File: config.mk
export PLATFORM = ihp-sg13g2
export DESIGN_NAME = watch_digit_counter_flat
export DESIGN_NICKNAME = d
export VERILOG_FILES = /design/src/rtl/watch_pkg.sv /design/src/rtl/watch_digit_counter_if.sv /design/src/rtl/watch_digit_term.sv /design/src/rtl/watch_digit_counter.sv /design/src/flat_wrapper.sv
export SDC_FILE = /design/constraint.sdc
export NUM_CORES = 1
export LEC_CHECK = 0
export BUFFER_PORTS_ARGS = -buffer_cell sg13g2_buf_1
export CAP_MARGIN = 20
export CORE_MARGIN = 24
export CORE_UTILIZATION = 27
export DETAILED_ROUTE_END_ITERATION = 16
export REMOVE_ABC_BUFFERS = 1
export SETUP_SLACK_MARGIN = 0.2
export SLEW_MARGIN = 25
export SYNTH_ARGS = -nofsm -noshare
export SYNTH_HDL_FRONTEND = slang
export SYNTH_SLANG_ARGS = --single-unit
File: constraint.sdc
create_clock -name clk_i -period 3.63 [get_ports clk_i]
set_clock_uncertainty 0.05 [all_clocks]
set_input_delay 0.1815 -clock clk_i [delete_from_list [all_inputs] [get_ports clk_i]]
set_output_delay 0.1815 -clock clk_i [all_outputs]
set_load 0.005 [all_outputs]
File: src/rtl/watch_pkg.sv
// Shared constants and types for the watch time-chain digit counters.
package watch_pkg;

    localparam int unsigned DIGIT_W        = 4;
    localparam int unsigned MOD_SEC_UNITS  = 10;
    localparam int unsigned MOD_SEC_TENS   = 6;
    localparam int unsigned MOD_HR_UNITS   = 10;
    localparam int unsigned MOD_HR_TENS    = 3;
    localparam int unsigned HR24_UNITS_LIM = 3;

    // Action selected for the current cycle, in priority order load > tick > hold.
    typedef enum logic [2:0] {
        STEP_HOLD,
        STEP_LOAD,
        STEP_UP,
        STEP_UP_WRAP,
        STEP_DOWN,
        STEP_DOWN_WRAP,
        STEP_DOWN_CLAMP
    } step_e;

endpackage : watch_pkg

File: src/rtl/watch_digit_counter_if.sv
// Control and result bundle of one watch digit counter.
interface watch_digit_counter_if #(
    parameter int unsigned WIDTH = 4
);

    logic             tick_i;
    logic             dir_i;
    logic             load_i;
    logic [WIDTH-1:0] ival_i;
    logic [WIDTH-1:0] lim_i;
    logic [WIDTH-1:0] segment_o;
    logic             carry_o;
    logic             borrow_o;
    logic             clkdiv_o;

    modport master (
        output tick_i, dir_i, load_i, ival_i, lim_i,
        input  segment_o, carry_o, borrow_o, clkdiv_o
    );

    modport slave (
        input  tick_i, dir_i, load_i, ival_i, lim_i,
        output segment_o, carry_o, borrow_o, clkdiv_o
    );

endinterface : watch_digit_counter_if

File: src/rtl/watch_digit_term.sv
// Terminal value T = min(lim, MODULO-1) and the count-versus-terminal flags.
module watch_digit_term
    import watch_pkg::*;
#(
    parameter int unsigned WIDTH  = DIGIT_W,
    parameter int unsigned MODULO = MOD_SEC_UNITS
) (
    input  logic [WIDTH-1:0] count,
    input  logic [WIDTH-1:0] lim,
    output logic [WIDTH-1:0] term_c,
    output logic             at_term_c,
    output logic             above_term_c,
    output logic             at_zero_c
);

    localparam logic [WIDTH-1:0] MAX_T = WIDTH'(MODULO - 1);

    // at_term_c is ">=" so a count stranded above a lowered limit still wraps on up-ticks.
    always_comb begin
        term_c       = (lim < MAX_T) ? lim : MAX_T;
        at_term_c    = (count >= term_c);
        above_term_c = (count > term_c);
        at_zero_c    = (count == '0);
    end

endmodule : watch_digit_term

File: src/rtl/watch_digit_counter.sv
// Modulo-N up/down digit counter with load, runtime limit, carry/borrow and divided clock.
module watch_digit_counter
    import watch_pkg::*;
#(
    parameter int unsigned WIDTH      = DIGIT_W,
    parameter int unsigned MODULO     = MOD_SEC_UNITS,
    parameter int unsigned HALF       = MODULO / 2,
    parameter logic        CLKDIV_RST = 1'b1
) (
    input  logic                  clk_i,
    input  logic                  rst_ni,
    watch_digit_counter_if.slave  bus
);

    localparam logic [WIDTH-1:0] HALF_W  = WIDTH'(HALF);
    localparam logic [WIDTH-1:0] HALF_M1 = WIDTH'(HALF - 1);

    logic [WIDTH-1:0] count_q, count_d;
    logic             carry_q, carry_d;
    logic             borrow_q, borrow_d;
    logic             div_q, div_d;

    logic [WIDTH-1:0] term_c;
    logic             at_term_c;
    logic             above_term_c;
    logic             at_zero_c;
    logic             ival_ok_c;
    step_e            step_c;

    watch_digit_term #(
        .WIDTH  (WIDTH),
        .MODULO (MODULO)
    ) u_term (
        .count        (count_q),
        .lim          (bus.lim_i),
        .term_c       (term_c),
        .at_term_c    (at_term_c),
        .above_term_c (above_term_c),
        .at_zero_c    (at_zero_c)
    );

    assign ival_ok_c = (bus.ival_i <= term_c);

    // Decode the cycle's action.
    always_comb begin
        step_c = STEP_HOLD;
        if (bus.load_i) begin
            step_c = STEP_LOAD;
        end else if (bus.tick_i) begin
            if (!bus.dir_i) begin
                step_c = at_term_c ? STEP_UP_WRAP : STEP_UP;
            end else if (at_zero_c) begin
                step_c = STEP_DOWN_WRAP;
            end else if (above_term_c) begin
                step_c = STEP_DOWN_CLAMP;
            end else begin
                step_c = STEP_DOWN;
            end
        end
    end

    // Next-state values; pulses default low so they last exactly one cycle.
    always_comb begin
        count_d  = count_q;
        carry_d  = 1'b0;
        borrow_d = 1'b0;
        div_d    = div_q;
        unique case (step_c)
            STEP_LOAD: begin
                count_d = ival_ok_c ? bus.ival_i : '0;
            end
            STEP_UP: begin
                count_d = count_q + WIDTH'(1);
                if (count_q == HALF_M1) div_d = ~div_q;
            end
            STEP_UP_WRAP: begin
                count_d = '0;
                carry_d = 1'b1;
                div_d   = ~div_q;
            end
            STEP_DOWN: begin
                count_d = count_q - WIDTH'(1);
                if (count_q == HALF_W) div_d = ~div_q;
            end
            STEP_DOWN_WRAP: begin
                count_d  = term_c;
                borrow_d = 1'b1;
                div_d    = ~div_q;
            end
            STEP_DOWN_CLAMP: begin
                count_d = term_c;
                if (count_q == HALF_W) div_d = ~div_q;
            end
            default: begin
                count_d = count_q;
            end
        endcase
    end

    always_ff @(posedge clk_i or negedge rst_ni) begin
        if (!rst_ni) begin
            count_q  <= '0;
            carry_q  <= 1'b0;
            borrow_q <= 1'b0;
            div_q    <= CLKDIV_RST;
        end else begin
            count_q  <= count_d;
            carry_q  <= carry_d;
            borrow_q <= borrow_d;
            div_q    <= div_d;
        end
    end

    assign bus.segment_o = count_q;
    assign bus.carry_o   = carry_q;
    assign bus.borrow_o  = borrow_q;
    assign bus.clkdiv_o  = div_q;

endmodule : watch_digit_counter

File: src/flat_wrapper.sv
// flat-port wrapper written by rule: the top's interface ports become plain ports
module watch_digit_counter_flat import watch_pkg::*;
#(
    parameter int unsigned WIDTH      = DIGIT_W,
    parameter int unsigned MODULO     = MOD_SEC_UNITS,
    parameter int unsigned HALF       = MODULO / 2,
    parameter logic        CLKDIV_RST = 1'b1
)
  (clk_i, rst_ni, bus_tick_i, bus_dir_i, bus_load_i, bus_ival_i, bus_lim_i, bus_segment_o, bus_carry_o, bus_borrow_o, bus_clkdiv_o);
  watch_digit_counter_if #(.WIDTH(WIDTH)) bus_i ();
  input  logic clk_i;
  input  logic rst_ni;
  input wire logic [$bits(bus_i.tick_i)-1:0] bus_tick_i;
  input wire logic [$bits(bus_i.dir_i)-1:0] bus_dir_i;
  input wire logic [$bits(bus_i.load_i)-1:0] bus_load_i;
  input wire logic [$bits(bus_i.ival_i)-1:0] bus_ival_i;
  input wire logic [$bits(bus_i.lim_i)-1:0] bus_lim_i;
  output wire logic [$bits(bus_i.segment_o)-1:0] bus_segment_o;
  output wire logic [$bits(bus_i.carry_o)-1:0] bus_carry_o;
  output wire logic [$bits(bus_i.borrow_o)-1:0] bus_borrow_o;
  output wire logic [$bits(bus_i.clkdiv_o)-1:0] bus_clkdiv_o;
  assign bus_i.tick_i = bus_tick_i;
  assign bus_i.dir_i = bus_dir_i;
  assign bus_i.load_i = bus_load_i;
  assign bus_i.ival_i = bus_ival_i;
  assign bus_i.lim_i = bus_lim_i;
  assign bus_segment_o = bus_i.segment_o;
  assign bus_carry_o = bus_i.carry_o;
  assign bus_borrow_o = bus_i.borrow_o;
  assign bus_clkdiv_o = bus_i.clkdiv_o;
  watch_digit_counter #(.WIDTH(WIDTH), .MODULO(MODULO), .HALF(HALF), .CLKDIV_RST(CLKDIV_RST)) u_core (.clk_i(clk_i), .rst_ni(rst_ni), .bus(bus_i));
endmodule
==> results.md, run 1 <==
- Crit path buffers/inverters: 3
- Row cnt: 18
- Period utilization: 46.5%
- First-pass GRT wire length: 5850 um
- Hold Crit Class: primary input to register
- FMAX: 593 MHz
- Area growth syn-to-layout: 10.4%
- GPL Wtd Cong: 0.518
- Worst rel slew slack: 87.2%
- Hpwl dp: 3110 um
- Reg2reg setup slack: 1.94 ns
- CTS Buf Count: 3
- Hold Crit Start: bus_lim_i[2]
- WL final: 3610 um
- Synth unique cells: 28
- CORE AREA: 0.00503 sq mm
- Die area: 0.0150 sq mm
- Util after Layout: 32.7%
- Post-CTS Hold Buffers: 0
- Initial Util: 29.6%
- Num tapcells: 0
- Routed vias/inst: 6.63
- Syn Std Cell Area: 0.00149 sq mm
- Ordered cell list for the critical path: buf_1 -> inv_1 -> a21oi_1 -> a22oi_1 -> buf_1 -> and3_1 -> a221oi_1 -> nand3b_1 -> a22oi_1
- Vias: 975
- Crit path from: u_core.bus.segment_o[2]$_DFFE_PN0P_
- Nets@finish: 161
- P per Cell Area: 193 mW/mm^2
- Final Hold Viols: 0
- Worst Setup End Kind: register
- Worst skew pair latency: 0.16 ns
- Max clock buf depth: 2
- CTS sink count: 7
- Gates resized, CTS repair: 0
- FF-to-FF Start: u_core.bus.segment_o[2]$_DFFE_PN0P_
- Register area share after synthesis: 23.0%
- CP Depth: 9
- Unrepaired setup endpoints after global routing: false
- WHS: 0.251 ns
- Final Critical Period: 1.69 ns
- Congestion Overflow GR: 0
- FF-to-FF path depth: 9
- Max-slew violation count: 0
- I/O pin cnt: 20
- Hold Crit Depth: 3
- CP Max Fanout: 7
- Worst EP required: 3.60 ns
- Reg clk slew, reported paths: 0.03 ns
- Layout cell share with drive strength beyond 1: 4.08%
- Ys Warns: 1
- # DRC: 0
- CP max-delay cell: a221oi_1
- LEAKAGE: 213 nW
- Filler cells: 357
- Initial DRC Count: 89
- Setup TNS: 0 ns
- Per-cell routed wire length: 24.6 um
- Die extent in y: 122 um
- #FFs+latches synth: 7
- Crit-path leading delay family: compound AO/OA/AOI/OAI gates
- Vias in the first global route: 965
- Kind of critical path: register to register
- Crit path DAT: 1.66 ns
- TritonRoute pass-1 iters: 4
- CTS H-tree depth: 1
- Setup Buffers After CTS: 0
- Antenna diodes: 0
- Largest stage delay on the critical path: 0.25 ns
- Setup violators final: 0
- Largest net degree at the start of global routing: 9
- Chip Width: 122 um
- Max-fanout violation count: 0
- Initial antenna violation count: 0
- CTS tree: done
- Total GRT Usage: 3.42%
- Root Buffer: buf_4
- Port bufs: 19
- Slew @ Worst Pin: 0.321 ns
- Crit path launch type: register
- Status: finished, final reports clean
- Final antenna-violating net count: 0
- Peak supply drop: 741 uV
- Max-cap check violation count: 0
- Mean Syn Cell Area: 12.1 sq um
- Cells after synthesis: 123
-- sequential cells by signal (all words and copies together) (netlist names) --
name	count
u_core.bus.segment_o	4
u_core.bus.clkdiv_o	1
u_core.bus.borrow_o	1
u_core.bus.carry_o	1
-- cell type report --
class,instances,area [sq um],share of cell area [%]
clock inverters,1,5.44,0.331
inverters,10,54.4,3.31
repair buffers,25,181,11.0
flip-flops and latches,7,343,20.9
clock buffers,3,43.5,2.65
multi-input cells,101,1020,61.8
-- stage by stage --
step                      std cells  power (mW)  setup WS [ns]  cell area [sq um]
final                           147       0.317           1.94               1640
after detailed placement        143       0.269           1.98               1590
after CTS                       147       0.318           1.96               1640
after global routing            147       0.338           1.82               1640
after global placement          143       0.265           2.07               1590
after floorplan                 118       0.223           2.33               1410
-- synth_stat cells --
master | instances | area [sq um]
a21o_1 | 6 | 76.2
a21oi_1 | 5 | 45.4
a221oi_1 | 3 | 43.5
a22oi_1 | 7 | 75.9
and2_1 | 4 | 36.3
and2_2 | 1 | 10.9
and3_1 | 2 | 25.4
buf_2 | 1 | 9.07
buf_4 | 3 | 43.5
buf_8 | 1 | 23.6
dfrbpq_1 | 7 | 343
inv_1 | 10 | 54.4
mux2_1 | 1 | 18.1
nand2_1 | 6 | 43.5
nand2b_1 | 6 | 54.4
nand3_1 | 10 | 90.7
nand3b_1 | 3 | 38.1
nand4_1 | 7 | 76.2
nor2_1 | 12 | 87.1
nor2_2 | 1 | 10.9
nor2b_1 | 7 | 63.5
nor3_1 | 2 | 18.1
o21ai_1 | 8 | 72.6
or2_1 | 2 | 18.1
or2_2 | 1 | 10.9
or3_1 | 1 | 12.7
or4_1 | 2 | 29.0
xnor2_1 | 4 | 58.1
-- layer usage --
layer	wire length, um	share of wire (%)	global-route usage, %	vias to the layer above
Metal4	95	2.6	0.161	0
Metal2	1760	49	8.01	459
Metal3	1760	49	5.76	27
Metal1	-	-	-	489
Metal5	0	0	0	-
-- final timing paths --
kind	to
worst max-delay path	u_core.bus.segment_o[1]$_DFFE_PN0P_
min in group asynchronous	u_core.bus.borrow_o$_DFF_PN0_
max in group asynchronous	u_core.bus.clkdiv_o$_DFFE_PN1P_
worst min-delay path	u_core.bus.segment_o[2]$_DFFE_PN0P_
worst max register to register	u_core.bus.segment_o[1]$_DFFE_PN0P_
worst min register to register	u_core.bus.clkdiv_o$_DFFE_PN1P_
-- cell usage in the layout (no fill, tap or decap) --
master,n
a21o_1,6
a21oi_1,5
a221oi_1,3
a22oi_1,7
and2_1,4
and2_2,1
and3_1,2
buf_1,25
buf_4,3
dfrbpq_1,7
inv_1,11
mux2_1,1
nand2_1,6
nand2b_1,6
nand3_1,10
nand3b_1,3
nand4_1,7
nor2_1,12
nor2_2,1
nor2b_1,7
nor3_1,2
o21ai_1,8
or2_1,2
or2_2,1
or3_1,1
or4_1,2
xnor2_1,4
-- power breakdown --
part | switching (mW) | internal, mW
combinational | 0.0794 | 0.0555
clock | 0.0172 | 0.0309
sequential | 0.00785 | 0.126
total | 0.104 | 0.213
-- kinds of logic (layout without fill, tap and decap cells) --
family          after synthesis  in the layout  share of synthesized area [%]
simple gates                 67             67                           42.0
flops                         7              7                           23.0
buf+inv                      15             39                           8.77
compound gates               29             29                           21.1
mux                           1              1                           1.22
xor+xnor                      4              4                           3.90
-- tightest hold or removal path, stage by stage --
cell and delay (ns):
buf_1 0.11, nand3b_1 0.07, a22oi_1 0.05
Power figures use the tool's default switching activity.
==> run 2: changes to the inputs <==
==> constraint.sdc (replaced) <==
create_clock -name clk_i -period 1.38 [get_ports clk_i]
set_clock_uncertainty 0.05 [all_clocks]
set_input_delay 0.069 -clock clk_i [delete_from_list [all_inputs] [get_ports clk_i]]
set_output_delay 0.069 -clock clk_i [all_outputs]
set_load 0.005 [all_outputs]
==> run 2 against run 1 <==
Against the previous run: first-iteration DRC count rose by 42%; worst setup slack got worse by 1.9 ns; sequential power rose to 2.7 times the previous value; global-route usage rose by 0.43 points; die area did not move; via count rose by 8.3%; final area rose by 11%; critical path depth fell by 1; power rose to 2.9 times the previous value; clock power rose to 3.0 times the previous value; hold slack got worse by 0.12 ns; critical path type unchanged.
==> results.md, run 2 (synthesis gave the netlist of run 1 again) <==
- Status: finished, final reports clean
- CP Max Fanout: 6 (-1)
- Hpwl dp: 3190 um (+2.6%)
- Commonest cells after routing, fill and taps aside: buf_1 (40), inv_1 (11), nor2_1 (11), nand3_1 (10), o21ai_1 (8)
- Chip Width: 122 um (unchanged)
- Net Sw Power: 0.317 mW (+200%)
- CTS Buf Count: 3 (unchanged)
- CTS tree: done
- Kind of critical path: register to register
- Final Critical Period: 1.33 ns (-0.358 ns)
- Vias in the first global route: 1,046 (+8.4%)
- Initial antenna violation count: 0 (unchanged)
- WHS: 0.129 ns (-0.121 ns)
- Unrepaired setup endpoints after global routing: true
- Row cnt: 18 (unchanged)
- Initial DRC Count: 126 (+42%)
- Final antenna-violating net count: 0 (unchanged)
- Die area: 0.0150 sq mm (unchanged)
- Max-cap check violation count: 0 (unchanged)
- Final non-filler cell total: 166 (+13%)
- Congestion Overflow GR: 0 (unchanged)
- TritonRoute pass-1 iters: 4 (unchanged)
- Setup violators final: 0 (unchanged)
- # DRC: 0 (unchanged)
- Int Pwr: 0.617 mW (+190%)
- CTS sink count: 7 (unchanged)
- Placed Cells: 153 (+7.0%)
- Dpl cell area: 0.00167 sq mm (+4.7%)
- GPL Wtd Cong: 0.515 (-0.64%)
- Max-fanout violation count: 0 (unchanged)
- Num tapcells: 0 (unchanged)
- Vias: 1,056 (+8.3%)
- Worst skew pair latency: 0.17 ns (about the same)
- Initial Util: 29.6% (unchanged)
- Net switching fraction of the power: 33.9% (+0.97 points)
- Total Power: 0.934 mW (+190%)
- Routed vias/inst: 6.36 (-4.1%)
- Setup WS pre-CTS: -0.0354 ns (-2.01 ns)
- Hold Crit Class: primary input to register
- Worst EP required: 1.37 ns (-2.23 ns)
- First-pass GRT wire length: 6430 um (+9.8%)
- I/O pin cnt: 20 (unchanged)
- Worst Setup End Kind: register
- Finished Cell Area: 0.00182 sq mm (+11%)
- Clock share of power: 15.3% (about the same)
- LEAKAGE: 204 nW (-4.0%)
- Nets@finish: 180 (+12%)
- Total GRT Usage: 3.85% (+0.43 points)
- Util after Layout: 36.2% (+3.5 points)
- Slew @ Worst Pin: 0.329 ns (+0.00771 ns)
- Peak supply drop: 3190 uV (+330%)
- Crit path DAT: 1.31 ns (-0.35 ns)
- Commonest non-fill, non-tap cell in the layout: buf_1
- Post-CTS Hold Buffers: 0 (unchanged)
- Layout cell share with drive strength beyond 1: 9.64% (+5.6 points)
- Fin worst setup slack: 0.0509 ns (-1.89 ns)
- Port bufs: 19 (unchanged)
- Filler cells: 351 (-1.7%)
- Setup TNS: 0 ns (unchanged)
- Per-cell routed wire length: 24.0 um (-2.3%)
- Reg clk slew, reported paths: 0.04 ns (about the same)
- Combinational cell fraction of total power: 45.7% (+3.2 points)
- Antenna diodes: 0 (unchanged)
- Sequential Power Share: 39.0% (-3.2 points)
- FMAX: 752 MHz (+27%)
- Area growth syn-to-layout: 22.3%
- Die extent in y: 122 um (unchanged)
- Largest net degree at the start of global routing: 9 (unchanged)
- P per Cell Area: 513 mW/mm^2 (+170%)
- Worst rel slew slack: 86.9% (-0.31 points)
- Max reg flops: 4 (unchanged)
- Final Hold Viols: 0 (unchanged)
- CTS H-tree depth: 1 (unchanged)
- Max clock buf depth: 2 (unchanged)
- Period utilization: 96.3% (+50 points)
- CORE AREA: 0.00503 sq mm (unchanged)
- WL final: 3990 um (+10%)
- Max-slew violation count: 0 (unchanged)
- Crit path launch type: register
- Root Buffer: buf_4
run 2: path summary, 6_finish.rpt:
kind / slack [ns] / to / start / cells past startpoint
max: 0.05 / u_core.bus.segment_o[2]$_DFFE_PN0P_ / u_core.bus.segment_o[3]$_DFFE_PN0P_ / 8
min: 0.13 / u_core.bus.segment_o[2]$_DFFE_PN0P_ / bus_lim_i[2] / 3
max reg2reg: 0.05 / u_core.bus.segment_o[2]$_DFFE_PN0P_ / u_core.bus.segment_o[3]$_DFFE_PN0P_ / 8
min reg2reg: 0.26 / u_core.bus.clkdiv_o$_DFFE_PN1P_ / u_core.bus.clkdiv_o$_DFFE_PN1P_ / 2
max in group asynchronous: 1.05 / u_core.bus.segment_o[0]$_DFFE_PN0P_ / rst_ni / 1
min in group asynchronous: 0.20 / u_core.bus.segment_o[3]$_DFFE_PN0P_ / rst_ni / 1
run 2: power by group through the flow:
stage / sequential (mW) / combinational, mW / clock (mW)
final: 0.364 / 0.427 / 0.143
after global routing: 0.370 / 0.474 / 0.154
after CTS: 0.364 / 0.409 / 0.144
after detailed placement: 0.365 / 0.365 / 0
after global placement: 0.362 / 0.362 / 0
after floorplan: 0.368 / 0.219 / 0
run 2: routing by layer:
metal | vias to the layer above | track usage, % | wire length (um)
Metal1 | 528 | - | -
Metal2 | 476 | 9.11 | 1870
Metal5 | - | 0 | 0
Metal4 | 0 | 0.0644 | 191
Metal3 | 52 | 6.52 | 1920
run 2: layout make-up:
type	count	area, sq um	share of cell area (%)
Clock buffer	3	43.5	2.39
Clock inverter	1	5.44	0.299
Inverter	10	54.4	2.99
Multi-Input combinational cell	101	1030	56.5
Sequential cell	7	348	19.1
Timing Repair Buffer	44	341	18.7
run 2: repair_timing:
| item | CTS | global route |
|---|---|---|
| pin swaps | 16 | 5 |
| setup endpoints to repair | 5 | 5 |
| setup buffers | 9 | 0 |
| cloned | 0 | 0 |
| resized for setup | 6 | 2 |
run 2: critical path, cell delays in order, from the launching register on:
cell	delay, ns
dfrbpq_2	0.23
nor2_1	0.05
o21ai_1	0.09
a22oi_1	0.12
buf_2	0.11
and3_1	0.07
a221oi_1	0.22
nand3b_1	0.13
a22oi_1	0.11
==> run 3: changes to the inputs <==
--- a/config.mk
+++ b/config.mk
@@ -10,6 +10,7 @@
 export CORE_MARGIN = 24
 export CORE_UTILIZATION = 27
 export DETAILED_ROUTE_END_ITERATION = 16
+export PLACE_DENSITY_LB_ADDON = 0.3
 export REMOVE_ABC_BUFFERS = 1
 export SETUP_SLACK_MARGIN = 0.2
 export SLEW_MARGIN = 25
==> constraint.sdc (replaced) <==
create_clock -name clk_i -period 1.67 [get_ports clk_i]
set_clock_uncertainty 0.05 [all_clocks]
set_input_delay 0.0835 -clock clk_i [delete_from_list [all_inputs] [get_ports clk_i]]
set_output_delay 0.0835 -clock clk_i [all_outputs]
set_load 0.005 [all_outputs]
==> run 3 against run 2 <==
Against the previous run: global-route usage is 0.43 points lower; worst setup slack better by 0.23 ns; hold slack improved by 0.024 ns; clock power decreased by 28%; die area did not move; flip-flop and latch count unchanged; power shrank 21%; first-iteration DRC count fell by 5.6%; sequential power down 15%; utilization decreased by 1.4 points; via count shrank 4.1%; largest cell class unchanged; highest routed layer unchanged.
==> results.md, run 3 (synthesis gave the netlist of run 1 again) <==
- Total Power: 0.741 mW (-21%)
- Congestion Overflow GR: 0 (unchanged)
- Root Buffer: buf_4
- CTS sink count: 7 (unchanged)
- CORE AREA: 0.00503 sq mm (unchanged)
- Port bufs: 19 (unchanged)
- Row cnt: 18 (unchanged)
- CTS Buf Count: 3 (unchanged)
- Setup TNS: 0 ns (unchanged)
- Die extent in y: 122 um (unchanged)
- GPL Wtd Cong: 0.491 (-4.7%)
- Worst skew pair latency: 0.16 ns (about the same)
- Unrepaired setup endpoints after global routing: false
- Vias in the first global route: 953 (-8.9%)
- CTS H-tree depth: 1 (unchanged)
- Routed vias/inst: 6.45 (+1.4%)
- Initial DRC Count: 119 (-5.6%)
- Hold Crit Class: primary input to register
- Status: finished, final reports clean
- Max clock buf depth: 2 (unchanged)
- Max reg flops: 4 (unchanged)
- Initial Util: 29.6% (unchanged)
- Ordered cell list for the critical path: xnor2_1 -> nand4_1 -> and2_2 -> or2_1 -> a221oi_1 -> buf_2 -> nand3b_1 -> a22oi_1
- Crit-path leading delay family: simple AND/OR/NAND/NOR gates
- CTS tree: done
- Multi-input logic area: 0.00102 sq mm (-0.53%)
- Crit path launch type: register
- Worst Setup End Kind: register
- CP Max Fanout: 5 (-1)
- Commonest cells after routing, fill and taps aside: buf_1 (31), inv_1 (11), nor2_1 (11), nand3_1 (10), o21ai_1 (8)
- Final Hold Viols: 0 (unchanged)
- Initial antenna violation count: 0 (unchanged)
- WL final: 3720 um (-6.6%)
- Fin worst setup slack: 0.281 ns (+0.230 ns)
- Util after Layout: 34.8% (-1.4 points)
- Hpwl dp: 3020 um (-5.2%)
- TritonRoute pass-1 iters: 4 (unchanged)
- Final antenna-violating net count: 0 (unchanged)
- Crit path buffers/inverters: 1 (unchanged)
- # DRC: 0 (unchanged)
- Largest stage delay on the critical path: 0.22 ns (about the same)
- I/O pin cnt: 20 (unchanged)
- Crit path DAT: 1.37 ns (+0.06 ns)
- Peak supply drop: 1080 uV (-66%)
- Reg clk slew, reported paths: 0.03 ns (about the same)
- P per Cell Area: 423 mW/mm^2 (-18%)
- Num tapcells: 0 (unchanged)
- Antenna diodes: 0 (unchanged)
- Largest net degree at the start of global routing: 9 (unchanged)
- Commonest non-fill, non-tap cell in the layout: buf_1
- Vias: 1,013 (-4.1%)
- Chip Width: 122 um (unchanged)
- Register Area: 348 sq um (unchanged)
- Worst EP required: 1.65 ns (+0.28 ns)
- Max-cap check violation count: 0 (unchanged)
- FMAX: 720 MHz (-4.3%)
- Area growth syn-to-layout: 17.5%
- Period utilization: 83.2% (-13 points)
- Max-slew violation count: 0 (unchanged)
- Post-CTS Hold Buffers: 0 (unchanged)
- Per-cell routed wire length: 23.7 um (-1.3%)
- CP max-delay cell: dfrbpq_2
- Layout cell share with drive strength beyond 1: 9.55% (-0.084 points)
- First-pass GRT wire length: 5820 um (-9.5%)
- Die area: 0.0150 sq mm (unchanged)
- Total GRT Usage: 3.42% (-0.43 points)
- Nets@finish: 171 (-5.0%)
- Filler cells: 356 (+1.4%)
- Slew @ Worst Pin: 0.320 ns (-0.00852 ns)
- LEAKAGE: 208 nW (+2.0%)
- Worst rel slew slack: 87.2% (+0.34 points)
- Max-fanout violation count: 0 (unchanged)
- Setup WS pre-CTS: 0.118 ns (+0.154 ns)
- Setup violators final: 0 (unchanged)
- Final Critical Period: 1.39 ns (+0.0599 ns)
- Kind of critical path: register to register
## run 3: cell types whose count changed in the layout (fill, tap and decap cells not counted), sizes merged
cell / previous run / this run
buf: 47 / 38
## run 3: worst register-to-register path: stages, from the launching register on
cell	delay (ns)
dfrbpq_2	0.22
xnor2_1	0.12
nand4_1	0.14
and2_2	0.14
or2_1	0.11
a221oi_1	0.15
buf_2	0.13
nand3b_1	0.11
a22oi_1	0.09
## run 3: per-layer routing
| metal | vias to the layer above | share of wire [%] | routed length, um | track usage [%] |
|---|---|---|---|---|
| Metal5 | - | 0 | 0 | 0 |
| Metal4 | 0 | 3.0 | 113 | 0.0644 |
| Metal3 | 42 | 39 | 1460 | 4.57 |
| Metal1 | 512 | - | - | - |
| Metal2 | 459 | 58 | 2150 | 9.65 |
## run 3: path summary, 6_finish.rpt
check / from / end / slack [ns] / cells after the start
worst max register to register: u_core.bus.segment_o[2]$_DFFE_PN0P_ / u_core.bus.segment_o[2]$_DFFE_PN0P_ / 0.28 / 8
worst max-delay path: u_core.bus.segment_o[2]$_DFFE_PN0P_ / u_core.bus.segment_o[2]$_DFFE_PN0P_ / 0.28 / 8
min in group asynchronous: rst_ni / u_core.bus.segment_o[1]$_DFFE_PN0P_ / 0.20 / 1
worst min-delay path: bus_lim_i[2] / u_core.bus.segment_o[2]$_DFFE_PN0P_ / 0.15 / 3
max in group asynchronous: rst_ni / u_core.bus.borrow_o$_DFF_PN0_ / 1.35 / 1
worst min register to register: u_core.bus.clkdiv_o$_DFFE_PN1P_ / u_core.bus.clkdiv_o$_DFFE_PN1P_ / 0.26 / 2
## run 3: final cells by class
class | count | area share, %
inverter | 10 | 3.11
clock buffer | 3 | 2.49
multi-input combinational | 101 | 58.4
sequential | 7 | 19.9
timing repair buffer | 35 | 15.8
clock inverter | 1 | 0.311
## run 3: stage by stage
stage | hold WS, ns | cells | cell area [sq um]
CTS | 0.150 | 154 | 1700
detailed placement | 0.255 | 145 | 1610
floorplan | 0.131 | 118 | 1410
global placement | 0.249 | 145 | 1610
global route | 0.165 | 157 | 1750
finish | 0.153 | 157 | 1750
## run 3: where the power goes
part / internal (mW) / switching (mW)
Combinational: 0.155 / 0.174
Clock: 0.0672 / 0.0355
Sequential: 0.278 / 0.0304
Total: 0.501 / 0.240
## run 3: timing repair
item	in CTS	in global routing
pin swaps	2	4
setup endpoints to repair	3	5
gates cloned	0	0
gates resized for setup	0	9
setup buffers	5	3
